<file path="config.mk">
export PLATFORM = ihp-sg13g2
export DESIGN_NAME = parity_stream_gen
export DESIGN_NICKNAME = d
export VERILOG_FILES = /design/src/rtl/parity_pkg.sv /design/src/rtl/parity_reduce.sv /design/src/rtl/parity_stream_gen.sv
export SDC_FILE = /design/constraint.sdc
export NUM_CORES = 1
export LEC_CHECK = 0
export BUFFER_PORTS_ARGS = -buffer_cell sg13g2_buf_2
export CORE_AREA = 18 18 87 90
export CTS_CLUSTER_SIZE = 7
export DETAILED_ROUTE_END_ITERATION = 10
export DIE_AREA = 0 0 105 108
export PLACE_DENSITY_LB_ADDON = 0.2
export SYNTH_ARGS = -nofsm -noshare
export SYNTH_HDL_FRONTEND = slang
export SYNTH_SLANG_ARGS = --single-unit
</file>
<file path="constraint.sdc">
create_clock -name clk_i -period 3.14 [get_ports clk_i]
set_input_delay 0.628 -clock clk_i [delete_from_list [all_inputs] [get_ports clk_i]]
set_output_delay 0.628 -clock clk_i [all_outputs]
set_load 0.01 [all_outputs]
</file>
<file path="src/rtl/parity_pkg.sv">
// Shared types and mode constants for the streaming parity generator
// and its word-parity helper.
package parity_pkg;

   typedef enum logic [1:0] {
      IDLE  = 2'd0,
      ACCUM = 2'd1,
      HOLD  = 2'd2
   } state_e;

   localparam logic PAR_EVEN = 1'b0;
   localparam logic PAR_ODD  = 1'b1;

endpackage

</file>
<file path="src/rtl/parity_reduce.sv">
// Combinational word parity: XOR reduction over all DATA_W bits.
// Generalised form of the old fixed 16-bit parity block.
module parity_reduce #(
   parameter int DATA_W = 16
) (
   input  logic [DATA_W-1:0] data_i,
   output logic              par_o
);

   assign par_o = ^data_i;

endmodule

</file>
<file path="src/rtl/parity_stream_gen.sv">
// Frame-level parity generator over valid/ready streams: one parity bit and a
// saturating word count per frame. Define PARITY_CHECK_EN to add parity checking.
module parity_stream_gen
   import parity_pkg::*;
#(
   parameter int DATA_W = 16,
   parameter int CNT_W  = 8
) (
   input  logic              clk_i,
   input  logic              rst_i,
   input  logic              s_valid_i,
   output logic              s_ready_o,
   input  logic [DATA_W-1:0] s_data_i,
   input  logic              s_last_i,
   input  logic              odd_i,
`ifdef PARITY_CHECK_EN
   input  logic              s_par_i,
   output logic              m_err_o,
   output logic [CNT_W-1:0]  err_cnt_o,
`endif
   output logic              m_valid_o,
   input  logic              m_ready_i,
   output logic              m_parity_o,
   output logic [CNT_W-1:0]  m_words_o,
   output logic              m_ovf_o
);

   localparam logic [CNT_W-1:0] CNT_MAX = '1;
   localparam logic [CNT_W-1:0] CNT_ONE = CNT_W'(1);

   function automatic logic [CNT_W-1:0] sat_inc(input logic [CNT_W-1:0] v);
      return (v == CNT_MAX) ? v : v + CNT_ONE;
   endfunction

   state_e             state_q, state_d;
   logic               acc_q, acc_d;
   logic [CNT_W-1:0]   cnt_q, cnt_d;
   logic               mode_q, mode_d;
   logic               par_q, par_d;
   logic [CNT_W-1:0]   words_q, words_d;
   logic               ovf_q, ovf_d;
   logic               wpar, accept, out_hs, start, cont, res_par;

   parity_reduce #(.DATA_W(DATA_W)) u_reduce (
      .data_i (s_data_i),
      .par_o  (wpar)
   );

   assign s_ready_o = (state_q != HOLD) | m_ready_i;
   assign m_valid_o = (state_q == HOLD);
   assign accept    = s_valid_i & s_ready_o;
   assign out_hs    = m_valid_o & m_ready_i;
   // In HOLD an accept implies the result handshake, so a new frame starts there too.
   assign start     = accept & (state_q != ACCUM);
   assign cont      = accept & (state_q == ACCUM);

   always_comb begin
      state_d = state_q;
      acc_d   = acc_q;
      cnt_d   = cnt_q;
      mode_d  = mode_q;
      par_d   = par_q;
      words_d = words_q;
      ovf_d   = ovf_q;
      res_par = 1'b0;
      if (start) begin
         ovf_d   = 1'b0;
         mode_d  = odd_i;
         res_par = wpar ^ odd_i;
         if (s_last_i) begin
            state_d = HOLD;
            par_d   = res_par;
            words_d = CNT_ONE;
         end else begin
            state_d = ACCUM;
            acc_d   = wpar;
            cnt_d   = CNT_ONE;
         end
      end else if (cont) begin
         // ovf_q doubles as the in-frame overflow flag; the output is don't-care until HOLD.
         if (cnt_q == CNT_MAX) ovf_d = 1'b1;
         res_par = acc_q ^ wpar ^ mode_q;
         if (s_last_i) begin
            state_d = HOLD;
            par_d   = res_par;
            words_d = sat_inc(cnt_q);
         end else begin
            acc_d = acc_q ^ wpar;
            cnt_d = sat_inc(cnt_q);
         end
      end else if (out_hs) begin
         state_d = IDLE;
      end
   end

   always_ff @(posedge clk_i or posedge rst_i) begin
      if (rst_i) begin
         state_q <= IDLE;
         acc_q   <= 1'b0;
         cnt_q   <= '0;
         mode_q  <= PAR_EVEN;
         par_q   <= 1'b0;
         words_q <= '0;
         ovf_q   <= 1'b0;
      end else begin
         state_q <= state_d;
         acc_q   <= acc_d;
         cnt_q   <= cnt_d;
         mode_q  <= mode_d;
         par_q   <= par_d;
         words_q <= words_d;
         ovf_q   <= ovf_d;
      end
   end

   assign m_parity_o = par_q;
   assign m_words_o  = words_q;
   assign m_ovf_o    = ovf_q;

`ifdef PARITY_CHECK_EN
   logic             err_q, err_d;
   logic [CNT_W-1:0] err_cnt_q, err_cnt_d;

   always_comb begin
      err_d     = err_q;
      err_cnt_d = err_cnt_q;
      if ((start | cont) & s_last_i) err_d = (res_par != s_par_i);
      if (out_hs & err_q) err_cnt_d = sat_inc(err_cnt_q);
   end

   always_ff @(posedge clk_i or posedge rst_i) begin
      if (rst_i) begin
         err_q     <= 1'b0;
         err_cnt_q <= '0;
      end else begin
         err_q     <= err_d;
         err_cnt_q <= err_cnt_d;
      end
   end

   assign m_err_o   = err_q;
   assign err_cnt_o = err_cnt_q;
`endif

endmodule

</file>
==> results of run 1 <==
==> flip-flops by register name, indices dropped and copies added (netlist names) <==
signal      flops
m_ovf_o         1
mode_q          1
cnt_q           8
m_parity_o      1
acc_q           1
m_words_o       8
state_q         2
==> through the flow <==
step	cell area (µm²)	instances
finish	2651	182
global route	2651	182
CTS	2651	182
detailed placement	2595	175
global placement	2595	175
floorplan	2301	138
==> cells by family after synthesis <==
group	synth area share
XOR/XNOR	0.1325
flip-flops	0.4685
AO/OA/AOI/OAI	0.1514
multiplexers	0.03943
AND/OR/NAND/NOR	0.1593
buffers and inverters	0.04890
==> where the power goes <==
group	switching (W)	internal [W]
registers	0.0000351	0.000467
clock network	0.0000598	0.0000338
logic	0.0000969	0.000104
==> per-layer routing <==
metal   track usage  part of all wire  vias up
Metal5            0                 0        -
Metal2       0.1238              0.54      425
Metal3      0.08363              0.46        7
Metal4            0            0.0087        0
Metal1            -                 -      568
==> critical path: stages <==
cell and delay (ns):
buf_2 0.06, nor2_1 0.09, nand2_2 0.11, buf_2 0.11
==> cell type report <==
type | count | area [µm²] | area share
sequential | 22 | 1078 | 0.4066
clock buffer | 5 | 45.36 | 0.01711
inverter | 5 | 27.22 | 0.01027
timing repair buffer | 44 | 379.2 | 0.1431
multi-input combinational | 104 | 1110 | 0.4189
clock inverter | 2 | 10.89 | 0.004107
==> path summary, 6_finish.rpt <==
| kind | startpoint | to | slack (ns) |
|---|---|---|---|
| max in group asynchronous | rst_i | m_parity_o$_DFFE_PP0P_ | 1.93 |
| setup / recovery | m_ready_i | s_ready_o | 1.51 |
| hold reg to reg | m_words_o[5]$_DFFE_PP0P_ | m_words_o[5]$_DFFE_PP0P_ | 0.29 |
| hold / removal | m_words_o[5]$_DFFE_PP0P_ | m_words_o[5]$_DFFE_PP0P_ | 0.29 |
| setup reg to reg | cnt_q[0]$_DFFE_PP0P_ | m_words_o[0]$_DFFE_PP0P_ | 1.70 |
| min in group asynchronous | rst_i | m_words_o[0]$_DFFE_PP0P_ | 0.70 |
==> cells in the mapped netlist (all sizes together) <==
cell    number  area share
nand3        5       0.020
nor3         1      0.0039
buf          7       0.037
a22oi        3       0.014
inv          5       0.012
nand3b       2       0.011
nor2b        1      0.0039
xnor2       15       0.095
o21ai       17       0.067
a21oi       15       0.059
or2          1      0.0039
dfrbpq      22        0.47
nand2       14       0.046
and3         2       0.011
a21o         2       0.011
xor2         6       0.038
and4         1      0.0071
nand2b       5       0.020
nor2         5       0.016
and2         4       0.017
mux2         5       0.039
==> impl_metrics.tcl, run 1 <==
set metrics [dict create \
    outcome "complete, no violations" \
    r2r_cells 7 \
    most_frequent_standard_cell_in_the_layout_excluding_fill_and_tap_cells "buf_2" \
    first_global_vias 1068 \
    cts_max_level 2 \
    fin_setup_tns_ns 0 \
    ctsLongestPathBuffers 2 \
    dr_vias_cell 5.495 \
    detail_route.drc_violations 0 \
    design.die.area_um2 11340 \
    initial_core_util 0.4926 \
    synth_seq_area_share 0.4685 \
    n_antenna_cell 0 \
    grt_start_max_net_pins 9 \
    fin_total_pwr_w 0.0007969 \
    grt_antenna_before_repair 0 \
    hpwlAfterDp_mm 3.080 \
    maxClockFrequency_mhz 614.2 \
    critPathCaptureType "output pin" \
    die-height_um 108 \
    ys.warnings.count 1 \
    core-area_um2 4670 \
    timing.clock.skew_ns 0.01168 \
    globalRouteTotalUtil 0.05090 \
    slew_headroom 0.8989 \
    postCtsResizedCells 0 \
    metal3RoutedLength_mm 1.736 \
    i_o_pin_cnt 34 \
    antenna_violating_nets_left 0 \
    total_number_of_clock_tree_sinks 22 \
    critPathMaxFanout 6 \
    tightest_slew_ns 0.2534 \
    final_max_slew_viol_count 0 \
    start_kind "primary input" \
    layout.cells.most_common_list "buf_2, dfrbpq_1, o21ai_1, a21oi_1, xnor2_1" \
    max_fanout_violation_count 0 \
    wirelength_metal2_mm 2.041 \
    syn-cell-area_um2 2301 \
    grt_first_pass_wirelength_mm 6.451 \
    numCtsBuffers 5 \
    port_buffers 33 \
    post_placement_setup_slack_ns 1.414 \
    period_share 0.5185 \
    metal4WireLength_um 33 \
    drt_first_iter_violations 48 \
    power_density_over_cell_area_nw_per_um2 300.6 \
    gpl.final_weighted_congestion 0.5629 \
    drt_first_pass_iters 4 \
    utilization 0.5676 \
    flow.area_growth_from_synthesis_pct 15.22 \
    tap_cells 0 \
    clkTransAtPathRegs_ns 0.06 \
    setup-violations-final 0 \
    insertion_delay_ns 0.21 \
    floorplan.die.width_um 105 \
    critPathKind "in -> out" \
    routed_wl_mm 3.810 \
    wl_per_cell_um 20.93 \
    finalHoldViolCount 0 \
    hold-path-cell-count 2 \
    power.static_leakage_nw 139.5 \
    worst_ep_required_time_ns 2.51 \
    vdd_ir_drop_max_uv 1674 \
    final_layout_worst_hold_slack_ns 0.2908 \
    synthDistinctLibCells 26 \
    finalNetCount 204 \
    overflow 0 \
    postSynthRegisterBits 22 \
    setup_ws_ns 1.512 \
    ctsRootBufferMaster "buf_2" \
    hold_buffers 0 \
    rows 18 \
    cts_tree "done" \
    cp_data_arrival_time_ns 1.00 \
    postSynthAreaPerCell_um2 16.67 \
    mappedNetlistNets 160 \
    via_count 1000 \
    cap_viol_max_count 0 \
    share_of_cells_above_drive_strength_1 0.2363 \
    grt_setup_unrepaired "no" \
    netlist_instances 138 \
    hold_class "reg -> reg" \
    finalWorstPathRequiredPeriod_ns 1.628 \
    post_cts_setup_driven_buffer_insertion_count 0 \
    num-fill-cells 260 \
]
Power figures use the tool's default switching activity.
==> run 2, diff against run 1 <==
- clock period: 3.14 -> 1.6 ns (I/O delays scaled with it)
==> impl_metrics.tcl, run 2 (synthesized netlist as in run 1, its figures left out) <==
set metrics [dict create \
    fin_setup_tns_ns 0 \
    globalRouteTotalUtil 0.05126 \
    ctsLongestPathBuffers 2 \
    floorplan.die.width_um 105 \
    via_count 1016 \
    worst_ep_required_time_ns 1.69 \
    outcome "complete, no violations" \
    design.die.area_um2 11340 \
    setup_ws_ns 0.1685 \
    cts_tree "done" \
    numCtsBuffers 5 \
    final_max_slew_viol_count 0 \
    drt_first_iter_violations 55 \
    core-area_um2 4670 \
    timing.clock.skew_ns 0.01007 \
    tap_cells 0 \
    dr_vias_cell 5.552 \
    fin_total_pwr_w 0.001564 \
    power_density_over_cell_area_nw_per_um2 588.4 \
    flow.area_growth_from_synthesis_pct 15.54 \
    gpl.final_weighted_congestion 0.5554 \
    final_cell_area_um2 2658 \
    antenna_violating_nets_left 0 \
    post_cts_setup_driven_buffer_insertion_count 0 \
    routed_wl_mm 4.002 \
    slew_headroom 0.8728 \
    share_of_cells_above_drive_strength_1 0.2350 \
    overflow 0 \
    critPathMaxFanout 7 \
    grt_start_max_net_pins 9 \
    rows 18 \
    drt_first_pass_iters 4 \
    finalHoldViolCount 0 \
    power.static_leakage_nw 136.8 \
    clkTransAtPathRegs_ns 0.07 \
    grt_antenna_before_repair 0 \
    grt_first_pass_wirelength_mm 6.429 \
    cap_viol_max_count 0 \
    tightest_slew_ns 0.3188 \
    finalNetCount 205 \
    i_o_pin_cnt 34 \
    critPathCaptureType "flip-flop" \
    post_placement_setup_slack_ns 0.2067 \
    period_share 0.8947 \
    start_kind "flip-flop" \
    maxClockFrequency_mhz 698.6 \
    initial_core_util 0.4926 \
    die-height_um 108 \
    layout.cells.most_common_list "buf_2, dfrbpq_1, o21ai_1, a21oi_1, xnor2_1" \
    detail_route.drc_violations 0 \
    grt_setup_unrepaired "no" \
    cts_max_level 2 \
    finalWorstPathRequiredPeriod_ns 1.431 \
    port_buffers 33 \
    most_frequent_standard_cell_in_the_layout_excluding_fill_and_tap_cells "buf_2" \
    n_antenna_cell 0 \
    hold_class "in -> reg" \
    hpwlAfterDp_mm 3.175 \
    max_fanout_violation_count 0 \
    total_number_of_clock_tree_sinks 22 \
    final_layout_worst_hold_slack_ns 0.2859 \
    cp_data_arrival_time_ns 1.52 \
    placement.cell_area_um2 2602 \
    setup-violations-final 0 \
    insertion_delay_ns 0.20 \
    hold_buffers 0 \
    vdd_ir_drop_max_uv 5299 \
    ctsRootBufferMaster "buf_2" \
    first_global_vias 1062 \
    critPathKind "reg -> reg" \
    postCtsResizedCells 0 \
    wl_per_cell_um 21.87 \
]
-- run 2: cell types whose count changed in the layout (fill, tap and decap cells not counted), sizes merged --
cell  previous run  this run
buf             49        50
-- run 2: power breakdown --
part           internal (W)  switching (W)
registers          0.000916      0.0000722
clock network     0.0000663       0.000116
logic              0.000205       0.000188
-- run 2: layer usage --
metal	share of wire	routed length [µm]	track usage	up-vias
Metal1	-	-	-	571
Metal2	0.53	2124	0.1266	441
Metal3	0.46	1854	0.08266	4
Metal4	0.0057	23	0	0
Metal5	0	0	0	-
-- run 2: cell type report --
cell class | count | area [µm²]
sequential | 22 | 1078
clock inverter | 2 | 10.89
clock buffer | 5 | 45.36
inverter | 5 | 27.22
fill | 272 | 2012
multi-input combinational | 104 | 1110
timing repair buffer | 45 | 386.5
-- run 2: worst paths after layout --
| path | slack (ns) | to | cells after the start | startpoint |
|---|---|---|---|---|
| setup / recovery | 0.17 | cnt_q[0]$_DFFE_PP0P_ | 7 | cnt_q[0]$_DFFE_PP0P_ |
| min in group asynchronous | 0.45 | state_q[1]$_DFFE_PP0P_ | 2 | rst_i |
| hold / removal | 0.29 | state_q[0]$_DFFE_PP0P_ | 2 | s_last_i |
| hold reg to reg | 0.29 | m_parity_o$_DFFE_PP0P_ | 2 | m_parity_o$_DFFE_PP0P_ |
| max in group asynchronous | 0.88 | m_words_o[1]$_DFFE_PP0P_ | 3 | rst_i |
| setup reg to reg | 0.17 | cnt_q[0]$_DFFE_PP0P_ | 7 | cnt_q[0]$_DFFE_PP0P_ |
-- run 2: critical path: stages, from the launching register on --
cell	delay, ns
dfrbpq_1	0.27
and4_2	0.25
and3_2	0.19
and2_2	0.13
and2_2	0.14
buf_1	0.14
nand3b_1	0.10
mux2_1	0.10
-- run 2: metrics by stage --
stage / utilization / cells
floorplan: - / 138
global placement: 0.5571 / 176
detailed placement: 0.5571 / 176
CTS: 0.5692 / 183
global route: 0.5692 / 183
finish: 0.5692 / 183
==> run 3, diff against run 2 <==
- BUFFER_PORTS_ARGS: -buffer_cell sg13g2_buf_2 -> unset
- DONT_BUFFER_PORTS: unset -> 1
- PLACE_DENSITY: unset -> 0.67
- PLACE_DENSITY_LB_ADDON: 0.2 -> unset
==> impl_metrics.tcl, run 3 (synthesized netlist as in run 1, its figures left out) <==
set metrics [dict create \
    outcome "complete, no violations" \
    setup-violations-final 0 \
    worst_ep_required_time_ns 1.67 \
    rows 18 \
    grt_setup_unrepaired "no" \
    critPathKind "reg -> reg" \
    hold_buffers 0 \
    critical_path.reg2reg.startpoint "state_q[0]$_DFFE_PP0P_" \
    postCtsResizedCells 0 \
    finalHoldViolCount 0 \
    fin_setup_tns_ns 0 \
    antenna_violating_nets_left 0 \
    slew_headroom 0.8667 \
    i_o_pin_cnt 34 \
    routed_wl_mm 3.834 \
    post_cts_setup_driven_buffer_insertion_count 0 \
    critPathMaxFanout 8 \
    r2r_cells 7 \
    numCtsBuffers 5 \
    detail_route.drc_violations 0 \
    timing.reg2reg.setup_slack_ns 0.26 \
    dr_vias_cell 6.388 \
    n_antenna_cell 0 \
    grt_antenna_before_repair 0 \
    cts_max_level 2 \
    drt_first_pass_iters 4 \
    place_inst 145 \
    num-fill-cells 275 \
    share_of_cells_above_drive_strength_1 0.07895 \
    multi_input_comb_area_um2 1110 \
    grt_first_pass_wirelength_mm 6.242 \
    globalRouteTotalUtil 0.05071 \
    maxClockFrequency_mhz 747.0 \
    cts_tree "done" \
    crit_start "state_q[0]$_DFFE_PP0P_" \
    total_number_of_clock_tree_sinks 22 \
    power_density_over_cell_area_nw_per_um2 631.5 \
    finalWorstPathRequiredPeriod_ns 1.339 \
    utilization 0.5120 \
    floorplan.die.width_um 105 \
    layout.cells.most_common_list "dfrbpq_1, o21ai_1, a21oi_1, xnor2_1, nand2_1" \
    hold_class "in -> reg" \
    flow.area_growth_from_synthesis_pct 3.943 \
    drt_first_iter_violations 100 \
    start_kind "flip-flop" \
    ctsLongestPathBuffers 2 \
    first_global_vias 971 \
    seqCellArea_um2 1078 \
    insertion_delay_ns 0.20 \
    ctsRootBufferMaster "buf_2" \
    overflow 0 \
    hpwlAfterDp_mm 3.030 \
    clkTransAtPathRegs_ns 0.07 \
    die-height_um 108 \
    finalNetCount 174 \
    vdd_ir_drop_max_uv 4917 \
    critPathCaptureType "flip-flop" \
    core-area_um2 4670 \
    final_max_slew_viol_count 0 \
    via_count 971 \
    cap_viol_max_count 0 \
    most_frequent_standard_cell_in_the_layout_excluding_fill_and_tap_cells "dfrbpq_1" \
    max_fanout_violation_count 0 \
    port_buffers 0 \
    initial_core_util 0.4926 \
    cp_data_arrival_time_ns 1.41 \
    period_share 0.8366 \
    worstSetupEndpoint "m_words_o[7]$_DFFE_PP0P_" \
    grt_start_max_net_pins 10 \
    worst_r2r_endpoint "m_words_o[7]$_DFFE_PP0P_" \
    design.die.area_um2 11340 \
    power.static_leakage_nw 151.7 \
    gpl.final_weighted_congestion 0.5453 \
    final-instance-count-excl-fill 152 \
    tightest_slew_ns 0.3343 \
    tap_cells 0 \
    wl_per_cell_um 25.22 \
    timing.clock.skew_ns 0.009242 \
]
==> run 3: layout make-up <==
class                      instances  area share
sequential                        22      0.4507
inverter                           5     0.01138
timing repair buffer              14     0.05008
clock inverter                     2    0.004552
multi-input combinational        104      0.4643
clock buffer                       5     0.01897
==> run 3: per-layer routing <==
layer / global-route usage / routed length, µm / up-vias / share of wire
Metal1: - / - / 514 / -
Metal4: 0 / 119 / 0 / 0.031
Metal3: 0.07747 / 1679 / 22 / 0.44
Metal5: 0 / 0 / - / 0
Metal2: 0.1308 / 2035 / 435 / 0.53
==> run 3: worst max-delay path, stage by stage, from the launching register on <==
cell	delay, ns
dfrbpq_1	0.24
nor2_1	0.08
nand2_2	0.08
nand3_1	0.31
buf_8	0.17
buf_1	0.13
buf_1	0.09
o21ai_1	0.09
==> run 3: through the flow <==
step	hold WS [ns]	total power, W	setup slack, ns	cell area [µm²]
2_1_floorplan	0.2708	0.001265	0.4043	2301
3_3_place_gp	0.2850	0.001329	0.3067	2328
3_5_place_dp	0.2906	0.001344	0.2225	2335
4_1_cts	0.1678	0.001525	0.2427	2391
5_1_grt	0.1555	0.001603	0.1239	2391
6_report	0.1790	0.001510	0.2614	2391
==> run 3: worst min path at each step <==
stage                              start                     end  depth (start not counted)
floorplan           cnt_q[5]$_DFFE_PP0P_    cnt_q[5]$_DFFE_PP0P_                          2
global placement    cnt_q[5]$_DFFE_PP0P_    cnt_q[5]$_DFFE_PP0P_                          2
detailed placement  cnt_q[5]$_DFFE_PP0P_    cnt_q[5]$_DFFE_PP0P_                          2
CTS                            s_valid_i  state_q[0]$_DFFE_PP0P_                          1
global route                   s_valid_i  state_q[0]$_DFFE_PP0P_                          1
finish                         s_valid_i  state_q[0]$_DFFE_PP0P_                          1
==> run 3: report_power, final <==
part           switching (W)  internal, W
Clock               0.000118    0.0000663
Sequential         0.0000856     0.000916
Combinational       0.000158     0.000165
Total               0.000362      0.00115
